File: src/rtl/if_fetch_stage_if.sv
// Fetch-stage bus: control in, instruction-memory port, and the IF/ID register outputs.
// master = the fetch stage; slave = hazard unit, instruction memory and decoder side.
interface if_fetch_stage_if;
  logic        stall_i;
  logic        redirect_i;
  logic [31:0] redirect_pc_i;
  logic [31:0] imem_addr_o;
  logic [31:0] imem_instr_i;
  logic        ifid_valid_o;
  logic [31:0] ifid_pc_o;
  logic [31:0] ifid_pc_plus4_o;
  logic [31:0] ifid_instr_o;
  logic        oob_o;
  logic [31:0] fetch_cnt_o;

  modport master (
    input  stall_i, redirect_i, redirect_pc_i, imem_instr_i,
    output imem_addr_o, ifid_valid_o, ifid_pc_o, ifid_pc_plus4_o,
           ifid_instr_o, oob_o, fetch_cnt_o
  );

  modport slave (
    output stall_i, redirect_i, redirect_pc_i, imem_instr_i,
    input  imem_addr_o, ifid_valid_o, ifid_pc_o, ifid_pc_plus4_o,
           ifid_instr_o, oob_o, fetch_cnt_o
  );
endinterface

File: src/rtl/if_fetch_stage.sv
// Instruction-fetch stage: PC register, IF/ID capture, redirect/flush, stall, out-of-range guard.
// Optional fetch counter enabled by macro FETCH_PERF_CNT_EN.
module if_fetch_stage #(
  parameter logic [31:0] RESET_PC   = 32'h0000_0000,
  parameter int          IMEM_DEPTH = 32
) (
  input logic              clk_i,
  input logic              rst_i,
  if_fetch_stage_if.master bus
);

  localparam logic [31:0] IMEM_BYTES = 32'(IMEM_DEPTH * 4);

  logic [31:0] pc_q;
  logic        valid_q;
  logic [31:0] ifid_pc_q;
  logic [31:0] ifid_pc_plus4_q;
  logic [31:0] ifid_instr_q;
  logic        oob_q;

  logic [31:0] pc_plus4;
  logic        in_range;
  logic [31:0] fetch_word;
  logic        capture;

  // Stage semantics: redirect flushes and wins over stall; stall freezes PC and IF/ID;
  // otherwise every edge captures one word and ifid_valid_o marks it as real.
  always_comb begin
    pc_plus4   = pc_q + 32'd4;
    in_range   = (pc_q < IMEM_BYTES);
    fetch_word = in_range ? bus.imem_instr_i : 32'h0000_0000;
    capture    = !bus.redirect_i && !bus.stall_i;
  end

  always_ff @(posedge clk_i or negedge rst_i) begin
    if (!rst_i) begin
      pc_q            <= RESET_PC;
      valid_q         <= 1'b0;
      ifid_pc_q       <= 32'h0;
      ifid_pc_plus4_q <= 32'h0;
      ifid_instr_q    <= 32'h0;
      oob_q           <= 1'b0;
    end else if (bus.redirect_i) begin
      pc_q            <= {bus.redirect_pc_i[31:2], 2'b00};
      valid_q         <= 1'b0;
      ifid_pc_q       <= 32'h0;
      ifid_pc_plus4_q <= 32'h0;
      ifid_instr_q    <= 32'h0;
    end else if (!bus.stall_i) begin
      pc_q            <= pc_plus4;
      valid_q         <= 1'b1;
      ifid_pc_q       <= pc_q;
      ifid_pc_plus4_q <= pc_plus4;
      ifid_instr_q    <= fetch_word;
      if (!in_range) begin
        oob_q <= 1'b1;
      end
    end
  end

`ifdef FETCH_PERF_CNT_EN
  logic [31:0] cnt_q;

  always_ff @(posedge clk_i or negedge rst_i) begin
    if (!rst_i) begin
      cnt_q <= 32'h0;
    end else if (capture) begin
      cnt_q <= cnt_q + 32'd1;
    end
  end

  assign bus.fetch_cnt_o = cnt_q;
`else
  logic unused_capture;
  assign unused_capture  = capture;
  assign bus.fetch_cnt_o = 32'h0;
`endif

  assign bus.imem_addr_o     = pc_q;
  assign bus.ifid_valid_o    = valid_q;
  assign bus.ifid_pc_o       = ifid_pc_q;
  assign bus.ifid_pc_plus4_o = ifid_pc_plus4_q;
  assign bus.ifid_instr_o    = ifid_instr_q;
  assign bus.oob_o           = oob_q;

endmodule
File: src/flat_wrapper.sv
// flat-port wrapper written by rule: the top's interface ports become plain ports
module if_fetch_stage_flat 
#(
  parameter logic [31:0] RESET_PC   = 32'h0000_0000,
  parameter int          IMEM_DEPTH = 32
)
  (clk_i, rst_i, bus_stall_i, bus_redirect_i, bus_redirect_pc_i, bus_imem_instr_i, bus_imem_addr_o, bus_ifid_valid_o, bus_ifid_pc_o, bus_ifid_pc_plus4_o, bus_ifid_instr_o, bus_oob_o, bus_fetch_cnt_o);
  if_fetch_stage_if bus_i ();
  input logic clk_i;
  input logic rst_i;
  input wire logic [$bits(bus_i.stall_i)-1:0] bus_stall_i;
  input wire logic [$bits(bus_i.redirect_i)-1:0] bus_redirect_i;
  input wire logic [$bits(bus_i.redirect_pc_i)-1:0] bus_redirect_pc_i;
  input wire logic [$bits(bus_i.imem_instr_i)-1:0] bus_imem_instr_i;
  output wire logic [$bits(bus_i.imem_addr_o)-1:0] bus_imem_addr_o;
  output wire logic [$bits(bus_i.ifid_valid_o)-1:0] bus_ifid_valid_o;
  output wire logic [$bits(bus_i.ifid_pc_o)-1:0] bus_ifid_pc_o;
  output wire logic [$bits(bus_i.ifid_pc_plus4_o)-1:0] bus_ifid_pc_plus4_o;
  output wire logic [$bits(bus_i.ifid_instr_o)-1:0] bus_ifid_instr_o;
  output wire logic [$bits(bus_i.oob_o)-1:0] bus_oob_o;
  output wire logic [$bits(bus_i.fetch_cnt_o)-1:0] bus_fetch_cnt_o;
  assign bus_i.stall_i = bus_stall_i;
  assign bus_i.redirect_i = bus_redirect_i;
  assign bus_i.redirect_pc_i = bus_redirect_pc_i;
  assign bus_i.imem_instr_i = bus_imem_instr_i;
  assign bus_imem_addr_o = bus_i.imem_addr_o;
  assign bus_ifid_valid_o = bus_i.ifid_valid_o;
  assign bus_ifid_pc_o = bus_i.ifid_pc_o;
  assign bus_ifid_pc_plus4_o = bus_i.ifid_pc_plus4_o;
  assign bus_ifid_instr_o = bus_i.ifid_instr_o;
  assign bus_oob_o = bus_i.oob_o;
  assign bus_fetch_cnt_o = bus_i.fetch_cnt_o;
  if_fetch_stage #(.RESET_PC(RESET_PC), .IMEM_DEPTH(IMEM_DEPTH)) u_core (.clk_i(clk_i), .rst_i(rst_i), .bus(bus_i));
endmodule
File: config.mk
export PLATFORM = asap7
export DESIGN_NAME = if_fetch_stage_flat
export DESIGN_NICKNAME = d
export VERILOG_FILES = /design/src/rtl/if_fetch_stage_if.sv /design/src/rtl/if_fetch_stage.sv /design/src/flat_wrapper.sv
export SDC_FILE = /design/constraint.sdc
export NUM_CORES = 1
export LEC_CHECK = 0
export BUFFER_PORTS_ARGS = -buffer_cell BUFx2_ASAP7_75t_R
export CAP_MARGIN = 10
export CELL_PAD_IN_SITES_DETAIL_PLACEMENT = 1
export CELL_PAD_IN_SITES_GLOBAL_PLACEMENT = 1
export CORE_MARGIN = 2
export CORE_UTILIZATION = 29
export CORNER = TC
export CTS_CLUSTER_SIZE = 12
export DETAILED_ROUTE_END_ITERATION = 8
export GPL_ROUTABILITY_DRIVEN = 0
export PLACE_DENSITY = 0.66
export RECOVER_POWER = 100
export SLEW_MARGIN = 20
export SYNTH_ARGS = -nofsm -noshare
export SYNTH_HDL_FRONTEND = slang
export SYNTH_SLANG_ARGS = --single-unit
export TNS_END_PERCENT = 30
File: constraint.sdc
# times in ps, capacitances in fF
create_clock -name clk_i -period 340 [get_ports clk_i]
set_input_delay 68 -clock clk_i [delete_from_list [all_inputs] [get_ports clk_i]]
set_output_delay 68 -clock clk_i [all_outputs]
set_load 2 [all_outputs]
==> flow_metrics.py <==
metrics = {
    "yosys": {
        "ys_seq_elements": 125,
        "ys_types": 32,
        "synth.cell_area_um2": 92.2,
        "ys_seq_area_share_pct": 51.4,
        "yosysWarnings": 1,
        "ys_dominant_reg_cell": "DFFASRHQNx1",
        "netlist_instances": 651,
        "syn_avg_cell_area_um2": 0.142,
        "synthArstFlopShare_pct": 100,
    },
    "placement": {
        "io_buffers": 193,
        "dp_hpwl_mm": 2.22,
        "placed_area_um2": 115,
    },
    "global_routing": {
        "grt-ovfl-total": 0,
        "grt_max_degree": 63,
        "grt_first_pass_wirelength_mm": 4.29,
        "grt_use_total_pct": 7.26,
        "first_global_vias": 6889,
    },
    "timing": {
        "slew_violations": 0,
        "clock.fmax_mhz": 3020,
        "finalClockSkew_ps": 6.46,
        "tns_ps": 0,
        "fin_crit_sh_pct": 97.4,
        "hold_violations": 0,
        "setup_viol": 0,
        "tightest_slew_ps": 253,
        "rsz0062_at_grt": "false",
        "fin_crit_ps": 331,
        "worst_slew_margin_rel_pct": 20.8,
    },
    "die": {
        "dieArea_um2": 476,
        "core_region_area_um2": 312,
        "die_x_um": 21.8,
        "start_util_pct": 29.6,
        "row_count": 65,
        "die_y_um": 21.8,
        "pin_count": 230,
    },
    "detailed_routing": {
        "viasPerCell": 6.65,
        "vias": 7565,
        "drt_wl_total_mm": 2.97,
        "drc_errors": 0,
        "wl_per_cell_um": 2.61,
        "ant_nets": 0,
        "drt_iter0_drc": 214,
        "drt_first_pass_iters": 4,
    },
    "clock_tree": {
        "post-cts-setup-buffers": 0,
        "cts.clk_slew.worst_paths_ps": 17,
        "worstSkewPairLatency_ps": 86,
        "cts_buffers": 17,
        "cts_max_path_buffers": 2,
        "root_buffer": "BUFx4",
        "numClockSinks": 125,
        "htreeDepth": 4,
        "cts_tree": "done",
    },
    "final_layout": {
        "antenna_cells": 0,
        "final_area_um2": 120,
        "drive_gt1_share_pct": 36.7,
        "num-nets-final": 1062,
        "area_growth_pct": 30.6,
    },
    "setup_path": {
        "crit_path_cell_trace": "OR5x1, OR4x2, BUFx2, OR2x2, OA211x2, AO221x1",
        "path_max_fanout": 9,
        "path_class": "register to register",
        "ff2ff_setup_slack_ps": 9,
        "worstSetupStartpointType": "register",
        "cp_data_arrival_time_ps": 407,
        "crit_path_end_kind": "register",
        "cp_data_required_time_ps": 416,
        "max_stage_delay_ps": 65,
        "crit_path_top_delay_cell": "OR4x2",
    },
    "status": {
        "outcome": "finished, final reports clean",
    },
    "hold_path": {
        "worstHoldPathType": "input port to register",
    },
    "power": {
        "leakage_nw": 80.2,
        "p_per_area_nw_per_um2": 8460,
        "irDropWorstVdd_v": 0.00304,
    },
    "run": {
        "cap_violations": 0,
    },
}
==> synthesized netlist by cell type, types with 9 or more instances <==
library cell,number,share of area [%]
AND2x2,13,1.2
AND3x1,10,0.95
AO21x1,31,2.9
AO221x1,9,1.4
AO32x1,44,5.6
BUFx2,82,6.5
DFFASRHQNx1,125,51
INVx1,131,6.2
NAND2x1,45,4.3
OA211x2,40,5.1
OAI21x1,15,1.9
OR2x2,13,1.2
OR3x1,17,1.6
OR4x1,18,2.0
==> where the power goes <==
part	internal [mW]	switching (mW)
clock network	0.261	0.202
logic	0.0915	0.123
registers	0.321	0.0198
==> registers in the layout (all words and copies together) (netlist names) <==
register / count
u_core.bus.oob_o: 1
u_core.bus.ifid_pc_plus4_o: 31
u_core.bus.ifid_instr_o: 32
u_core.bus.imem_addr_o: 30
u_core.bus.ifid_pc_o: 30
u_core.bus.ifid_valid_o: 1
==> stage by stage <==
stage	power (mW)	hold WS (ps)	cells	worst slack [ps]	util, %
3_5_place_dp	0.562	56.7	1086	9.45	36.7
6_report	1.02	4.51	1137	8.83	38.6
3_3_place_gp	0.561	56.3	1086	12.8	36.7
2_1_floorplan	0.488	46.8	808	11.2	-
4_1_cts	1.03	0.525	1121	3.96	38.4
5_1_grt	1.05	0.321	1137	1.46	38.6
==> placed cells by master (no fill, tap or decap), types with 18 or more instances in the layout <==
| master | instances |
|---|---|
| TIEHIx1 | 125 |
| OR4x1 | 18 |
| AO21x1 | 31 |
| INVx1 | 131 |
| NAND2x1 | 45 |
| BUFx2 | 240 |
| AO32x1 | 44 |
| TIELOx1 | 34 |
| DFFASRHQNx1 | 125 |
| BUFx10 | 20 |
| OA211x2 | 40 |
==> worst paths after layout <==
| check | cells after the start | end | startpoint |
|---|---|---|---|
| hold reg to reg | 1 | u_core.bus.oob_o | u_core.bus.oob_o |
| setup reg to reg | 6 | u_core.bus.imem_addr_o[19] | u_core.bus.imem_addr_o[2] |
| min in group asynchronous | 2 | u_core.bus.ifid_instr_o[30] | rst_i |
| max in group asynchronous | 3 | u_core.bus.ifid_instr_o[6] | rst_i |
| hold / removal | 2 | u_core.bus.imem_addr_o[16] | bus_redirect_pc_i[16] |
| setup / recovery | 6 | u_core.bus.imem_addr_o[19] | u_core.bus.imem_addr_o[2] |
==> critical path: cells and delay by family, from the launching register on <==
family / cells / cell delay (ps)
flops: 1 / 62
buf+inv: 1 / 39
compound gates: 2 / 66
simple gates: 3 / 152
==> repair_timing <==
item / in CTS / in global routing
hold buffers: 3 / 16
setup endpoints to repair: 0 / 1
resized for setup: 0 / 0
hold endpoints to repair: 3 / 16
==> layout make-up <==
cell class / count / area (um^2)
Clock buffer: 21 / 4.05
Clock inverter: 11 / 0.991
Fill cell: 2041 / 191
Inverter: 131 / 5.73
Multi-Input combinational cell: 308 / 32.6
Sequential cell: 125 / 47.4
Tap cell: 130 / 3.79
Tie cell: 159 / 6.95
Timing Repair Buffer: 252 / 18.9
==> kinds of logic after synthesis <==
family / Yosys count / synth area share, %
other: 2 / 0.0949
AND/OR/NAND/NOR: 137 / 13.6
XOR/XNOR: 10 / 1.74
buffers and inverters: 216 / 13.1
AO/OA/AOI/OAI: 161 / 20.0
flip-flops: 125 / 51.4
==> layer usage <==
layer,GRT usage [%],wire (um),vias to the layer above
M6,0,0,0
M5,2.54,134,0
M4,4.23,353,122
M2,15.8,1140,4258
M7,0,0,-
M1,-,-,2692
M3,13.2,1340,493
Note: power is estimated with default switching activity, not from simulation.
